===== src/rtl/hazard_stall_ctrl_if.sv =====
// Hazard/stall controller bundle.
// Pipeline side (master) drives register indices, hazard qualifiers and the
// data-memory handshake; the controller (slave) returns forwarding selects,
// per-stage stall/flush pins, the sticky timeout flag and the stall counter.
//   rs1_d/rs2_d          source regs in ID
//   rs1_e/rs2_e/rd_e     source/dest regs in EX, load_e, pc_src_e
//   rd_m/reg_write_m     MEM writeback target
//   rd_w/reg_write_w     WB writeback target
//   dmem_req_m/dmem_ack  data-memory handshake
//   forward_a_e/b_e      00 regfile, 01 WB result, 10 MEM ALU result
//   stall_f/d/e/m        hold PC / IF-ID / ID-EX / EX-MEM
//   flush_d/e/w          clear IF-ID / ID-EX / MEM-WB
//   mem_err, stall_cycles
interface hazard_stall_ctrl_if #(
    parameter int REG_AW = 5,
    parameter int CNT_W  = 32
);
    logic [REG_AW-1:0] rs1_d, rs2_d;
    logic [REG_AW-1:0] rs1_e, rs2_e, rd_e;
    logic              load_e;
    logic              pc_src_e;
    logic [REG_AW-1:0] rd_m;
    logic              reg_write_m;
    logic [REG_AW-1:0] rd_w;
    logic              reg_write_w;
    logic              dmem_req_m;
    logic              dmem_ack;
    logic [1:0]        forward_a_e, forward_b_e;
    logic              stall_f, stall_d, stall_e, stall_m;
    logic              flush_d, flush_e, flush_w;
    logic              mem_err;
    logic [CNT_W-1:0]  stall_cycles;

    modport master (
        output rs1_d, rs2_d, rs1_e, rs2_e, rd_e, load_e, pc_src_e,
               rd_m, reg_write_m, rd_w, reg_write_w, dmem_req_m, dmem_ack,
        input  forward_a_e, forward_b_e, stall_f, stall_d, stall_e, stall_m,
               flush_d, flush_e, flush_w, mem_err, stall_cycles
    );

    modport slave (
        input  rs1_d, rs2_d, rs1_e, rs2_e, rd_e, load_e, pc_src_e,
               rd_m, reg_write_m, rd_w, reg_write_w, dmem_req_m, dmem_ack,
        output forward_a_e, forward_b_e, stall_f, stall_d, stall_e, stall_m,
               flush_d, flush_e, flush_w, mem_err, stall_cycles
    );
endinterface


===== src/rtl/hazard_stall_ctrl.sv =====
// Hazard and stall controller for the 5-stage RV32I pipeline.
// Ports:
//   clk    clock
//   rst_n  asynchronous active-low reset
//   hz     hazard_stall_ctrl_if.slave (pipeline hazard inputs, stall/flush
//          outputs, forwarding selects, mem_err, stall_cycles)
//
// state | meaning
// ------+--------------------------------------------------------------
// IDLE  | no outstanding data-memory wait
// WAIT  | MEM stage waiting for dmem_ack, wait_cnt counts stalled cycles
// ERR   | memory timeout; whole pipeline frozen until reset
module hazard_stall_ctrl #(
    parameter int REG_AW      = 5,
    parameter int MEM_TIMEOUT = 64,
    parameter int CNT_W       = 32
) (
    input  logic            clk,
    input  logic            rst_n,
    hazard_stall_ctrl_if.slave hz
);
    localparam int WCW = (MEM_TIMEOUT > 2) ? $clog2(MEM_TIMEOUT) : 1;
    localparam logic [WCW-1:0] WAIT_LAST = WCW'(MEM_TIMEOUT - 1);

    typedef enum logic [1:0] {
        ST_IDLE = 2'd0,
        ST_WAIT = 2'd1,
        ST_ERR  = 2'd2
    } state_t;

    state_t           state_q, state_d;
    logic [WCW-1:0]   wait_q, wait_d;
    logic             mem_err_q;
    logic [CNT_W-1:0] cnt_q;
    logic             mem_stall;
    logic             lw_stall;
    logic             stall_f_int;

    function automatic logic [1:0] fwd_sel(
        input logic [REG_AW-1:0] rs,
        input logic [REG_AW-1:0] rd_m,
        input logic              we_m,
        input logic [REG_AW-1:0] rd_w,
        input logic              we_w
    );
        logic [1:0] sel;
        sel = 2'b00;
        if (we_m && rd_m != '0 && rd_m == rs)
            sel = 2'b10;
        else if (we_w && rd_w != '0 && rd_w == rs)
            sel = 2'b01;
        return sel;
    endfunction

    assign hz.forward_a_e = fwd_sel(hz.rs1_e, hz.rd_m, hz.reg_write_m,
                                    hz.rd_w, hz.reg_write_w);
    assign hz.forward_b_e = fwd_sel(hz.rs2_e, hz.rd_m, hz.reg_write_m,
                                    hz.rd_w, hz.reg_write_w);

    assign lw_stall = hz.load_e && (hz.rd_e != '0) &&
                      ((hz.rd_e == hz.rs1_d) || (hz.rd_e == hz.rs2_d));

    always_ff @(posedge clk or negedge rst_n) begin
        if (!rst_n) begin
            state_q   <= ST_IDLE;
            wait_q    <= '0;
            mem_err_q <= 1'b0;
        end else begin
            state_q   <= state_d;
            wait_q    <= wait_d;
            mem_err_q <= (state_d == ST_ERR);
        end
    end

    always_comb begin
        state_d     = state_q;
        wait_d      = wait_q;
        mem_stall   = 1'b0;
        stall_f_int = 1'b0;
        hz.stall_d  = 1'b0;
        hz.stall_e  = 1'b0;
        hz.stall_m  = 1'b0;
        hz.flush_d  = 1'b0;
        hz.flush_e  = 1'b0;
        hz.flush_w  = 1'b0;

        case (state_q)
            ST_IDLE: begin
                mem_stall = hz.dmem_req_m && !hz.dmem_ack;
                if (mem_stall) begin
                    state_d = ST_WAIT;
                    wait_d  = WCW'(1);
                end
            end
            ST_WAIT: begin
                mem_stall = hz.dmem_req_m && !hz.dmem_ack;
                if (mem_stall) begin
                    if (wait_q == WAIT_LAST)
                        state_d = ST_ERR;
                    else
                        wait_d = wait_q + WCW'(1);
                end else begin
                    state_d = ST_IDLE;
                    wait_d  = '0;
                end
            end
            ST_ERR: begin
            end
            default: begin
                state_d = ST_IDLE;
                wait_d  = '0;
            end
        endcase

        // Freezing every stage up to EX-MEM defers any branch or load-use
        // decision: EX is held, so it is re-evaluated once released.
        if (state_q == ST_ERR || mem_stall) begin
            stall_f_int = 1'b1;
            hz.stall_d  = 1'b1;
            hz.stall_e  = 1'b1;
            hz.stall_m  = 1'b1;
            hz.flush_w  = 1'b1;
        end else begin
            stall_f_int = lw_stall;
            hz.stall_d  = lw_stall;
            hz.flush_d  = hz.pc_src_e;
            hz.flush_e  = lw_stall || hz.pc_src_e;
        end
    end

    assign hz.stall_f = stall_f_int;
    assign hz.mem_err = mem_err_q;

    always_ff @(posedge clk or negedge rst_n) begin
        if (!rst_n)
            cnt_q <= '0;
        else if (stall_f_int && (cnt_q != '1))
            cnt_q <= cnt_q + CNT_W'(1);
    end

    assign hz.stall_cycles = cnt_q;
endmodule


===== src/flat_wrapper.sv =====
// flat-port wrapper written by rule: the top's interface ports become plain ports
module hazard_stall_ctrl_flat 
#(
    parameter int REG_AW      = 5,
    parameter int MEM_TIMEOUT = 64,
    parameter int CNT_W       = 32
)
  (clk, rst_n, hz_rs1_d, hz_rs2_d, hz_rs1_e, hz_rs2_e, hz_rd_e, hz_load_e, hz_pc_src_e, hz_rd_m, hz_reg_write_m, hz_rd_w, hz_reg_write_w, hz_dmem_req_m, hz_dmem_ack, hz_forward_a_e, hz_forward_b_e, hz_stall_f, hz_stall_d, hz_stall_e, hz_stall_m, hz_flush_d, hz_flush_e, hz_flush_w, hz_mem_err, hz_stall_cycles);
  hazard_stall_ctrl_if #(.REG_AW(REG_AW), .CNT_W(CNT_W)) hz_i ();
  input  logic clk;
  input  logic rst_n;
  input wire logic [$bits(hz_i.rs1_d)-1:0] hz_rs1_d;
  input wire logic [$bits(hz_i.rs2_d)-1:0] hz_rs2_d;
  input wire logic [$bits(hz_i.rs1_e)-1:0] hz_rs1_e;
  input wire logic [$bits(hz_i.rs2_e)-1:0] hz_rs2_e;
  input wire logic [$bits(hz_i.rd_e)-1:0] hz_rd_e;
  input wire logic [$bits(hz_i.load_e)-1:0] hz_load_e;
  input wire logic [$bits(hz_i.pc_src_e)-1:0] hz_pc_src_e;
  input wire logic [$bits(hz_i.rd_m)-1:0] hz_rd_m;
  input wire logic [$bits(hz_i.reg_write_m)-1:0] hz_reg_write_m;
  input wire logic [$bits(hz_i.rd_w)-1:0] hz_rd_w;
  input wire logic [$bits(hz_i.reg_write_w)-1:0] hz_reg_write_w;
  input wire logic [$bits(hz_i.dmem_req_m)-1:0] hz_dmem_req_m;
  input wire logic [$bits(hz_i.dmem_ack)-1:0] hz_dmem_ack;
  output wire logic [$bits(hz_i.forward_a_e)-1:0] hz_forward_a_e;
  output wire logic [$bits(hz_i.forward_b_e)-1:0] hz_forward_b_e;
  output wire logic [$bits(hz_i.stall_f)-1:0] hz_stall_f;
  output wire logic [$bits(hz_i.stall_d)-1:0] hz_stall_d;
  output wire logic [$bits(hz_i.stall_e)-1:0] hz_stall_e;
  output wire logic [$bits(hz_i.stall_m)-1:0] hz_stall_m;
  output wire logic [$bits(hz_i.flush_d)-1:0] hz_flush_d;
  output wire logic [$bits(hz_i.flush_e)-1:0] hz_flush_e;
  output wire logic [$bits(hz_i.flush_w)-1:0] hz_flush_w;
  output wire logic [$bits(hz_i.mem_err)-1:0] hz_mem_err;
  output wire logic [$bits(hz_i.stall_cycles)-1:0] hz_stall_cycles;
  assign hz_i.rs1_d = hz_rs1_d;
  assign hz_i.rs2_d = hz_rs2_d;
  assign hz_i.rs1_e = hz_rs1_e;
  assign hz_i.rs2_e = hz_rs2_e;
  assign hz_i.rd_e = hz_rd_e;
  assign hz_i.load_e = hz_load_e;
  assign hz_i.pc_src_e = hz_pc_src_e;
  assign hz_i.rd_m = hz_rd_m;
  assign hz_i.reg_write_m = hz_reg_write_m;
  assign hz_i.rd_w = hz_rd_w;
  assign hz_i.reg_write_w = hz_reg_write_w;
  assign hz_i.dmem_req_m = hz_dmem_req_m;
  assign hz_i.dmem_ack = hz_dmem_ack;
  assign hz_forward_a_e = hz_i.forward_a_e;
  assign hz_forward_b_e = hz_i.forward_b_e;
  assign hz_stall_f = hz_i.stall_f;
  assign hz_stall_d = hz_i.stall_d;
  assign hz_stall_e = hz_i.stall_e;
  assign hz_stall_m = hz_i.stall_m;
  assign hz_flush_d = hz_i.flush_d;
  assign hz_flush_e = hz_i.flush_e;
  assign hz_flush_w = hz_i.flush_w;
  assign hz_mem_err = hz_i.mem_err;
  assign hz_stall_cycles = hz_i.stall_cycles;
  hazard_stall_ctrl #(.REG_AW(REG_AW), .MEM_TIMEOUT(MEM_TIMEOUT), .CNT_W(CNT_W)) u_core (.clk(clk), .rst_n(rst_n), .hz(hz_i));
endmodule

===== config.mk =====
export PLATFORM = ihp-sg13g2
export DESIGN_NAME = hazard_stall_ctrl_flat
export DESIGN_NICKNAME = d
export VERILOG_FILES = /design/src/rtl/hazard_stall_ctrl_if.sv /design/src/rtl/hazard_stall_ctrl.sv /design/src/flat_wrapper.sv
export SDC_FILE = /design/constraint.sdc
export NUM_CORES = 1
export LEC_CHECK = 0
export BUFFER_PORTS_ARGS = -buffer_cell sg13g2_buf_2
export CORE_MARGIN = 24
export CORE_UTILIZATION = 25
export CTS_BUF_LIST = sg13g2_buf_8
export DETAILED_ROUTE_END_ITERATION = 10
export HOLD_SLACK_MARGIN = 0.05
export PLACE_DENSITY = 0.41
export SYNTH_ARGS = -nofsm -noshare
export SYNTH_HDL_FRONTEND = slang
export SYNTH_SLANG_ARGS = --single-unit

===== constraint.sdc =====
create_clock -name clk -period 4.5 [get_ports clk]
set_clock_uncertainty 0.1 [all_clocks]
set_input_delay 0.9 -clock clk [delete_from_list [all_inputs] [get_ports clk]]
set_output_delay 0.9 -clock clk [all_outputs]
set_load 0.05 [all_outputs]

# == Word-level counts from Yosys, hierarchy flattened ==
# Index checks and enable logic that the tools add are counted.
# totals
regBits,41
in_bits,43
output_inout_bits,44
elab_cells,57
# op_classes
addsub,2
eq_ne,13
n_mux,17
n_bitwise,1
n_reduce_logical,20
# op_table
cell,count
"32-bit by 1-bit adder with 32-bit output, second input constant",1
"32-bit inequality test, second input constant",1
5-bit == test,6
6-bit 2-to-1 mux,3
6-bit case mux with 3 select lines,1
5-bit nonzero test,3
1-bit logical AND,10
2-bit 2-to-1 mux,5
1-bit 2-to-1 mux,7
"6-bit by 1-bit adder with 6-bit output, second input constant",1
"6-bit == test, second input constant",1
2-bit case mux with 3 select lines,1
"2-bit == test, second input constant",2
1-bit logical OR,3
"3-bit inequality test, second input constant",1
3-bit AND reduction,1
"2-bit by 1-bit == test with 1-bit output, second input constant",1
2-bit logical NOT,1
"2-bit by 1-bit inequality test with 1-bit output, second input constant",1
2-bit OR reduction,1
1-bit logical NOT,1
1-bit inverter,1

# == Longest topological paths before layout ==
# Gate-level depths: netlist of the first run.
# logic_depth
depth_word,6
ltp_mapped,8
mapped_depth_nobuf,7

# == Worst setup path after synthesis of the first run ==
# Ideal clock, no wire load.
# synth_timing
kind,input to output
start,input hz_rd_m[3]
end,output hz_forward_a_e[0]
arrival_ns,2.289
required_ns,3.500
setup_slack_ns,1.211
stages,4
cell_sequence,xnor2_1 > nand3_1 > nor4_1 > nor4_1
# synth_via
elab_chain_len,4
elab_cells_between_ends,5
cone_classes,eq/ne (1); mux (1); reduce/logical (3)
# synth_lines
item,line,rtl
from (decl),flat_wrapper.sv:19,input wire logic [$bits(hz_i.rd_m)-1:0] hz_rd_m;
5-bit nonzero test,hazard_stall_ctrl.sv:48,if (we_m && rd_m != '0 && rd_m == rs)
1-bit logical AND,hazard_stall_ctrl.sv:48,
1-bit logical AND *,hazard_stall_ctrl.sv:48,
2-bit 2-to-1 mux *,hazard_stall_ctrl.sv:48,
to (decl),flat_wrapper.sv:25,output wire logic [$bits(hz_i.forward_a_e)-1:0] hz_forward_a_e;
# Every way passes the cells marked *; elsewhere a longest branch is shown, timed or not.

# == Worst setup path after layout of the first run ==
# layout_timing
start,input hz_rd_e[4]
end,output hz_stall_f
# layout_via
elab_chain_len,4
elab_cells_between_ends,7
cone_classes,eq/ne (2); mux (1); reduce/logical (4)
# layout_lines
item,line,rtl
from (decl),flat_wrapper.sv:16,input wire logic [$bits(hz_i.rd_e)-1:0] hz_rd_e;
5-bit == test / 5-bit nonzero test (equally long branches),"hazard_stall_ctrl.sv:61, hazard_stall_ctrl.sv:60",
1-bit logical OR / 1-bit logical AND (equally long branches),"hazard_stall_ctrl.sv:61, hazard_stall_ctrl.sv:60",
1-bit logical AND *,hazard_stall_ctrl.sv:60,assign lw_stall = hz.load_e && (hz.rd_e != '0) &&
1-bit 2-to-1 mux *,hazard_stall_ctrl.sv:117,if (state_q == ST_ERR || mem_stall) begin
to (decl),flat_wrapper.sv:27,output wire logic [$bits(hz_i.stall_f)-1:0] hz_stall_f;
# Marks and branches as above.

==> run_results.csv, run 1 <==
group,metric,value,unit
grt,overflow,0,
detailed_routing,drcViolationCount,0,
logic_synthesis,netlist_top_cells_area,"dfrbpq_1, xnor2_1, xor2_1",
grt,antenna_found_initial,0,
power,p_leak,703.0,nW
floorplan,die_h,177.5,µm
timing,worst_pin_slew,0.3513,ns
logic_synthesis,synth_fp_nets,286,
setup_path,cp-end-kind,"output port",
placement,dpl_worst_slack,1.415,ns
logic_synthesis,yosysSeqAreaShare,0.4677,
timing,period_share,0.6832,
min_path,min_to,"u_core.hz.stall_cycles[19]",
timing,fin_tns_setup,0,ns
grt,track_usage,0.04412,
final_layout,drive_gt1_frac,0.2845,
timing,finalWorstSetupSlack,1.426,ns
clock_tree,clk_latency,0.17,ns
setup_path,required,3.50,ns
timing,setup_viol,0,
timing,hold_ws,0.1821,ns
run,drv_cap,0,
placement,routabilityCongestion,0.5480,
power,p_per_area,184.9,nW/µm²
floorplan,initial_core_util,0.2601,
logic_synthesis,avgSynthCellArea,17.24,µm²
setup_path,cp-startpoint,"hz_rd_e[4]",
detailed_routing,detail-route-antenna-nets,0,
power,p_clk_frac,0.250,
power,switchingPower,0.2276,mW
floorplan,pin_count,87,
clock_tree,cts_hold_buf,0,
timing,drv_fanout,0,
setup_path,critPathKind,"input port to output port",
setup_path,r2r-end,"u_core.hz.stall_cycles[25]",
floorplan,dieArea,31490,µm²
setup_path,crit_fanout,6,
final_layout,diodes,0,
placement,dpl-instance-area,4991,µm²
min_path,hp-class,"register to register",
power,p_int,0.7341,mW
final_layout,design_area,5204,µm²
clock_tree,cts_root_buffer,"buf_8",
logic_synthesis,synth.most_common_cell,"dfrbpq_1",
setup_path,reg2reg_depth,6,
timing,finalMaxSlewViolations,0,
logic_synthesis,syn_inst,243,
final_layout,syn_to_final_growth,24.21,%
outcome,status,"completed",
final_layout,utilization,0.3231,
logic_synthesis,synth.top_cells.by_count,"dfrbpq_1, xnor2_1, xor2_1, nand2_1, o21ai_1",
power,p_sw_frac,0.2365,
power,p_seq_frac,0.574,
clock_tree,cts_setup_buffers,0,
clock_tree,cts_sinks,40,
placement,hpwl,8.329,mm
setup_path,r2r_slack,2.65,ns
grt,grt_pass1_vias,2157,
setup_path,cp.arrival,2.07,ns
detailed_routing,viasPerCell,5.780,
final_layout,final_nets,386,
floorplan,core_area,16110,µm²
detailed_routing,detailedRoute.firstIterationViolations,60,
floorplan,nWellTaps,0,
timing,rsz0062_at_grt,"no",
grt,grt_start_max_net_pins,9,
power,pwr-share-comb,0.176,
logic_synthesis,netlist_area,4189,µm²
min_path,worstHoldStart,"u_core.hz.stall_cycles[19]",
logic_synthesis,netlist.area_leader.share,0.4677,
logic_synthesis,yosys_warnings,1,
final_layout,final-instance-count-excl-fill,341,
setup_path,r2r-start,"u_core.hz.stall_cycles[14]",
clock_tree,numCtsBuffers,9,
grt,grt_pass1_wl,14.94,mm
detailed_routing,wirelength,9.944,mm
detailed_routing,routedWlPerCell,29.16,µm
timing,slew_headroom,0.8599,
logic_synthesis,yosysTopAreaCell,"dfrbpq_1",
clock_tree,post_cts_resized,0,
timing,finalHoldViolCount,0,
placement,io_buffers,86,
logic_synthesis,ys.flop_type,"dfrbpq_1",
detailed_routing,vias,1971,
logic_synthesis,ys_types,27,
power,finalPower,0.9623,mW
placement,dp.cells,332,
clock_tree,cts_buffer_depth,2,
clock_tree,cts_tree,"built",
detailed_routing,drt-pass1-iter-count,4,
clock_tree,ctsHtreeMaxLevel,3,
power,peakVddDrop,1567,µV
logic_synthesis,ys_ff_latch,40,
floorplan,die-width,177.5,µm
setup_path,startpoint_type,"input port",
timing,fin_crit,3.074,ns
floorplan,rows,33,
clock_tree,clk_pin_slew,0.03,ns
min_path,whs_path_depth,1,
timing,max_freq,325.3,MHz
[critical path: stages]
cell     delay (ns)
buf_2          0.07
xor2_1         0.11
nor3_1         0.15
a22oi_1        0.17
o21ai_1        0.31
buf_1          0.19
buf_2          0.17
[placed cells by master, fill, tap and decap left out, types with 3 or more instances in the layout]
| master | instances |
|---|---|
| and2_1 | 11 |
| nor4_1 | 5 |
| inv_1 | 13 |
| xnor2_1 | 31 |
| nor2_1 | 10 |
| nor3_1 | 8 |
| and3_1 | 3 |
| or4_1 | 4 |
| xor2_1 | 29 |
| buf_1 | 10 |
| nand2_1 | 15 |
| dfrbpq_1 | 40 |
| buf_8 | 9 |
| and4_1 | 7 |
| o21ai_1 | 15 |
| nand2b_1 | 3 |
| a21oi_1 | 3 |
| nand3_1 | 11 |
| buf_2 | 86 |
| nand4_1 | 14 |
[cells by family after synthesis]
logic type	count (synthesis)	share of synthesized area
AO/OA/AOI/OAI	24	0.05715
XOR/XNOR	60	0.2079
buffers and inverters	20	0.02902
flip-flops	40	0.4677
multiplexers	2	0.008662
AND/OR/NAND/NOR	97	0.2295
[power by group through the flow]
stage	combinational [mW]	sequential, mW	clock (mW)
finish	0.169	0.553	0.240
global route	0.183	0.557	0.260
CTS	0.173	0.553	0.246
detailed placement	0.172	0.557	0
global placement	0.172	0.558	0
floorplan	0.0557	0.605	0
[sequential cells by signal (all words and copies together), names as in the netlist]
name and flops:
u_core.hz.mem_err 1, u_core.hz.stall_cycles 32, u_core.state_q 1, u_core.wait_q 6
[worst max path at each step]
stage / slack [ns] / to / cells after the start
floorplan: 1.21 / hz_forward_a_e[0] / 4
global route: 1.30 / hz_stall_f / 7
global placement: 1.42 / hz_stall_f / 7
CTS: 1.41 / hz_stall_f / 7
detailed placement: 1.42 / hz_stall_f / 7
finish: 1.43 / hz_stall_f / 7
[area by class of cell]
cell class                 instances  area (µm²)
clock buffer                       9       212.3
multi-input combinational        183        2108
sequential                        40        1960
fill                            1085       10900
timing repair buffer              96       852.8
inverter                          13       70.76
[per-layer routing]
metal / share of wire / track usage / wire (µm)
Metal2: 0.55 / 0.1070 / 5422
Metal3: 0.45 / 0.07307 / 4506
Metal4: 0.0015 / 0 / 15
Metal5: 0 / 0 / 0
Power figures use the tool's default switching activity.
==> run 2, diff against run 1 <==
==> constraint.sdc (replaced) <==
create_clock -name clk -period 3.2 [get_ports clk]
set_clock_uncertainty 0.1 [all_clocks]
set_input_delay 0.64 -clock clk [delete_from_list [all_inputs] [get_ports clk]]
set_output_delay 0.64 -clock clk [all_outputs]
set_load 0.05 [all_outputs]
==> run 2 against run 1 <==
  * Register-to-register slack worse by 1.3 ns
  * Routed wire length about the same
  * Critical path type unchanged
  * Via count down 1.6%
  * Sequential cell count unchanged
==> run_results.csv, run 2 (synthesis gave the netlist of run 1 again) <==
group,metric,value,unit
power,finalPower,1.354,mW
detailed_routing,wl_metal4,65,µm
setup_path,reg2reg_depth,6,
timing,drv_fanout,0,
min_path,worstHoldStart,"u_core.hz.stall_cycles[19]",
detailed_routing,drt-pass1-iter-count,4,
setup_path,required,2.46,ns
floorplan,core_area,16110,µm²
setup_path,r2r-end,"u_core.hz.stall_cycles[26]",
power,p_leak,700.6,nW
min_path,hp-class,"register to register",
final_layout,final_cell_mix,"buf_2, dfrbpq_1, xnor2_1",
timing,finalMaxSlewViolations,0,
final_layout,largest_reg_flops,32,
final_layout,design_area,5196,µm²
clock_tree,clk_latency,0.17,ns
final_layout,syn_to_final_growth,24.04,%
floorplan,pin_count,87,
timing,slew_headroom,0.8596,
detailed_routing,detail-route-antenna-nets,0,
detailed_routing,detailedRoute.firstIterationViolations,69,
detailed_routing,drcViolationCount,0,
outcome,status,"completed",
min_path,min_to,"u_core.hz.stall_cycles[19]",
setup_path,r2r-start,"u_core.hz.stall_cycles[14]",
setup_path,cp.arrival,1.73,ns
clock_tree,ctsHtreeMaxLevel,3,
final_layout,final_nets,385,
detailed_routing,wirelength,9.946,mm
placement,dpl-instance-area,4984,µm²
setup_path,cp-end-kind,"output port",
clock_tree,cts_buffer_depth,2,
clock_tree,cts_sinks,40,
timing,rsz0062_at_grt,"no",
detailed_routing,viasPerCell,5.706,
timing,fin_crit,2.473,ns
clock_tree,cts_hold_buf,0,
clock_tree,cts_tree,"built",
clock_tree,post_cts_resized,0,
detailed_routing,vias,1940,
detailed_routing,wl_metal3,4.573,mm
detailed_routing,routedWlPerCell,29.25,µm
setup_path,slowest_stage,"o21ai_1",
placement,routabilityCongestion,0.5434,
floorplan,dieArea,31490,µm²
timing,period_share,0.7728,
timing,setup_viol,0,
clock_tree,cts_root_buffer,"buf_8",
timing,fin_tns_setup,0,ns
clock_tree,numCtsBuffers,9,
grt,track_usage,0.04434,
timing,max_freq,404.4,MHz
clock_tree,cts_setup_buffers,0,
clock_tree,clk_pin_slew,0.03,ns
detailed_routing,wl_metal2,5.307,mm
grt,grt_start_max_net_pins,9,
setup_path,crit_fanout,6,
setup_path,critPathMaxStageDelay,0.33,ns
timing,worst_pin_slew,0.3520,ns
timing,finalHoldViolCount,0,
final_layout,drive_gt1_frac,0.2853,
placement,io_buffers,86,
grt,grt_pass1_vias,2147,
setup_path,r2r_slack,1.39,ns
setup_path,crit_top_cell,"buf_2",
timing,hold_ws,0.1857,ns
setup_path,cp_cell_sequence,"buf_2 > xor2_1 > nor3_1 > a22oi_1 > o21ai_1 > buf_2",
grt,antenna_found_initial,0,
final_layout,diodes,0,
floorplan,die-width,177.5,µm
min_path,whs_path_depth,1,
floorplan,nWellTaps,0,
placement,hpwl,8.318,mm
power,peakVddDrop,1309,µV
setup_path,startpoint_type,"input port",
setup_path,critPathKind,"input port to output port",
grt,grt_pass1_wl,15.04,mm
final_layout,final_common_cell,"buf_2",
run,drv_cap,0,
power,p_per_area,260.6,nW/µm²
floorplan,die_h,177.5,µm
floorplan,initial_core_util,0.2601,
floorplan,rows,33,
grt,overflow,0,
==> run 2: changes by cell type in the layout (fill, tap and decap cells not counted), sizes merged <==
cell / change
buf: -1
==> run 2: layout make-up <==
type                       count  area (µm²)
fill                        1094       10910
timing repair buffer          95       845.5
clock buffer                   9       212.3
sequential                    40        1960
multi-input combinational    183        2108
inverter                      13       70.76
==> run 2: worst max-delay path by stage <==
stage / start / to / slack [ns] / cells after the start
floorplan: hz_rd_m[3] / hz_forward_a_e[0] / 0.43 / 4
global placement: hz_rd_e[4] / hz_stall_f / 0.73 / 6
detailed placement: hz_rd_e[3] / hz_stall_f / 0.72 / 6
CTS: hz_rd_e[4] / hz_stall_f / 0.71 / 6
global route: hz_rd_e[3] / hz_stall_f / 0.62 / 6
finish: hz_rd_e[3] / hz_stall_f / 0.73 / 6
==> run 2: worst max-delay path, delay by kind of cell <==
kind            cells  cell delay (ns)
buf+inv             2             0.31
compound gates      2             0.49
simple gates        1             0.17
xor+xnor            1             0.11
==> run 2: report_power, final <==
| group | internal, mW | switching [mW] | total [mW] |
|---|---|---|---|
| clock | 0.206 | 0.132 | 0.339 |
| sequential | 0.741 | 0.0369 | 0.778 |
| combinational | 0.0848 | 0.152 | 0.237 |
| total | 1.03 | 0.321 | 1.35 |
==> run 2: per-layer routing <==
metal / track usage / share of wire / vias up
Metal5: 0 / 0 / -
Metal4: 0 / 0.0065 / 0
Metal3: 0.07296 / 0.46 / 8
Metal2: 0.1082 / 0.53 / 865
Metal1: - / - / 1067
==> run 2: through the flow <==
step | cells | util | setup slack, ns
2_1_floorplan | 243 | - | 0.4306
3_3_place_gp | 331 | 0.3095 | 0.7294
3_5_place_dp | 331 | 0.3095 | 0.7181
4_1_cts | 340 | 0.3226 | 0.7098
5_1_grt | 340 | 0.3226 | 0.6219
6_report | 340 | 0.3226 | 0.7269
==> run 3, diff against run 2 <==
--- a/config.mk
+++ b/config.mk
@@ -5,6 +5,7 @@
 export SDC_FILE = /design/constraint.sdc
 export NUM_CORES = 1
 export LEC_CHECK = 0
+export ABC_AREA = 1
 export BUFFER_PORTS_ARGS = -buffer_cell sg13g2_buf_2
 export CORE_MARGIN = 24
 export CORE_UTILIZATION = 25
==> constraint.sdc (replaced) <==
create_clock -name clk -period 2.5 [get_ports clk]
set_clock_uncertainty 0.1 [all_clocks]
set_input_delay 0.5 -clock clk [delete_from_list [all_inputs] [get_ports clk]]
set_output_delay 0.5 -clock clk [all_outputs]
set_load 0.05 [all_outputs]
==> run 3 against run 2 <==
  * Register-to-register slack worse by 0.97 ns
  * Non-clock buffer count down 1
  * Final area down 0.35%
  * Largest power group unchanged
  * Combinational power down 69%
==> run_results.csv, run 3 <==
group,metric,value,unit
grt,grt_pass1_vias,2038,
final_layout,final_common_cell,"buf_2",
logic_synthesis,yosys.area_share.simple,0.2305,
setup_path,r2r-start,"u_core.hz.stall_cycles[2]",
clock_tree,ctsHtreeMaxLevel,3,
power,p_leak,699.1,nW
logic_synthesis,netlist_area,4188,µm²
floorplan,dieArea,31480,µm²
logic_synthesis,ys.flop_type,"dfrbpq_1",
logic_synthesis,synth_compound_area_frac,0.06583,
placement,dp.cells,356,
timing,fin_crit,2.085,ns
clock_tree,cts_tree,"built",
logic_synthesis,netlist_top_cells_area,"dfrbpq_1, xnor2_1, xor2_1",
logic_synthesis,yosysTopAreaCell,"dfrbpq_1",
final_layout,design_area,5178,µm²
detailed_routing,vias,1889,
clock_tree,numCtsBuffers,9,
floorplan,nWellTaps,0,
setup_path,reg2reg_depth,12,
clock_tree,cts_setup_buffers,0,
final_layout,fill_cells,1108,
logic_synthesis,avgSynthCellArea,15.68,µm²
placement,dpl-instance-area,4966,µm²
setup_path,required,2.46,ns
setup_path,crit_fanout,8,
timing,finalHoldViolCount,0,
power,peakVddDrop,2492,µV
placement,hpwl,8.049,mm
timing,period_share,0.8338,
grt,overflow,0,
final_layout,final_nets,410,
min_path,whs_path_depth,1,
timing,fin_tns_setup,0,ns
final_layout,largest_reg_flops,32,
logic_synthesis,synth.top_cells.by_count,"dfrbpq_1, inv_1, xnor2_1, nand2_1, nor2_1",
timing,rsz0062_at_grt,"no",
timing,finalMaxSlewViolations,0,
min_path,hp-class,"register to register",
floorplan,core_area,16110,µm²
detailed_routing,detail-route-antenna-nets,0,
clock_tree,cts_root_buffer,"buf_8",
grt,grt_start_max_net_pins,9,
clock_tree,clk_latency,0.17,ns
grt,track_usage,0.04204,
logic_synthesis,yosys_warnings,1,
setup_path,cp-end-kind,"register",
detailed_routing,viasPerCell,5.175,
setup_path,r2r-end,"u_core.hz.stall_cycles[4]",
setup_path,startpoint_type,"register",
final_layout,drive_gt1_frac,0.2877,
outcome,status,"completed",
logic_synthesis,ys_types,29,
setup_path,r2r_slack,0.42,ns
final_layout,diodes,0,
min_path,min_to,"u_core.hz.stall_cycles[6]",
final_layout,final-instance-count-excl-fill,365,
placement,io_buffers,86,
power,p_per_area,258.4,nW/µm²
floorplan,die_h,177.4,µm
timing,max_freq,479.7,MHz
clock_tree,cts_hold_buf,0,
detailed_routing,drcViolationCount,0,
timing,setup_viol,0,
logic_synthesis,synth_xor_area_frac,0.1698,
logic_synthesis,synthMuxAreaShare,0,
clock_tree,clk_pin_slew,0.03,ns
floorplan,initial_core_util,0.2600,
clock_tree,post_cts_resized,0,
floorplan,pin_count,87,
logic_synthesis,synth_comb_area_leader,"simple AND/OR/NAND/NOR gates",
timing,hold_ws,0.1957,ns
floorplan,rows,33,
run,drv_cap,0,
setup_path,cp.arrival,2.04,ns
logic_synthesis,synth.most_common_cell,"dfrbpq_1",
logic_synthesis,syn_inst,267,
min_path,worstHoldStart,"u_core.hz.stall_cycles[6]",
grt,grt_pass1_wl,14.38,mm
final_layout,final_cell_mix,"buf_2, dfrbpq_1, inv_1",
setup_path,critPathKind,"register to register",
timing,worst_pin_slew,0.2804,ns
detailed_routing,detailedRoute.firstIterationViolations,61,
logic_synthesis,ys_ff_latch,40,
detailed_routing,wirelength,9.478,mm
clock_tree,cts_sinks,40,
timing,drv_fanout,0,
detailed_routing,drt-pass1-iter-count,3,
floorplan,die-width,177.4,µm
logic_synthesis,synth_fp_nets,310,
clock_tree,cts_buffer_depth,2,
placement,routabilityCongestion,0.5112,
timing,slew_headroom,0.8882,
detailed_routing,routedWlPerCell,25.97,µm
final_layout,syn_to_final_growth,23.66,%
logic_synthesis,yosysSeqAreaShare,0.4680,
logic_synthesis,netlist.area_leader.share,0.4680,
grt,antenna_found_initial,0,
power,finalPower,1.338,mW
## run 3: cell types whose count changed after synthesis, sizes merged, moves of 5 or more
cell,before,now
nand3,11,18
nor3,8,15
nor2,10,23
xor2,29,19
and4,7,0
nand2,15,25
o21ai,15,10
and2,11,2
nand4,14,6
nor2b,2,8
a21oi,3,14
inv,13,37
## run 3: power by group
group	switching, mW	total [mW]	internal (mW)
Combinational	0.0365	0.0739	0.0373
Sequential	0	0.834	0.834
Clock	0.165	0.430	0.264
## run 3: cells by family after synthesis
logic type / count (synthesis)
AO/OA/AOI/OAI: 29
buffers and inverters: 42
flip-flops: 40
XOR/XNOR: 49
AND/OR/NAND/NOR: 107
## run 3: layer usage
metal,routed length (µm),vias to the layer above,global-route usage
Metal5,0,-,0
Metal4,5,0,0
Metal3,3612,2,0.06217
Metal2,5860,789,0.1116
Metal1,-,1098,-
## run 3: area by class of cell
cell class / count / area [µm²] / area share
Clock buffer: 9 / 212.3 / 0.04100
Inverter: 37 / 215.9 / 0.04170
Multi-Input combinational cell: 185 / 1952 / 0.3770
Sequential cell: 40 / 1960 / 0.3784
Timing Repair Buffer: 94 / 838.3 / 0.1619
## run 3: worst max-delay path by stage
| stage | from | to |
|---|---|---|
| CTS | u_core.hz.stall_cycles[2] | u_core.hz.stall_cycles[4] |
| global route | u_core.hz.stall_cycles[1] | u_core.hz.stall_cycles[4] |
| global placement | hz_rd_e[1] | u_core.hz.stall_cycles[29] |
| floorplan | hz_rd_m[2] | hz_forward_a_e[0] |
| detailed placement | hz_rd_e[4] | u_core.hz.stall_cycles[29] |
| finish | u_core.hz.stall_cycles[2] | u_core.hz.stall_cycles[4] |
## run 3: worst max-delay path, cell delays in order, from the launching register on
cell,delay [ns]
dfrbpq_1,0.26
inv_8,0.04
nor3_2,0.12
nand4_1,0.20
nor3_2,0.18
nand3_1,0.20
nor3_1,0.20
nand3_1,0.13
nand2_1,0.08
buf_1,0.18
buf_1,0.13
nor3_1,0.04
a21o_1,0.10
## run 3: stage by stage
| step | utilization | setup slack [ns] |
|---|---|---|
| final | 0.3215 | 0.4154 |
| after global routing | 0.3215 | 0.1575 |
| after CTS | 0.3215 | 0.3744 |
| after detailed placement | 0.3083 | 0.3065 |
| after global placement | 0.3083 | 0.3624 |
| after floorplan | - | 0.05276 |
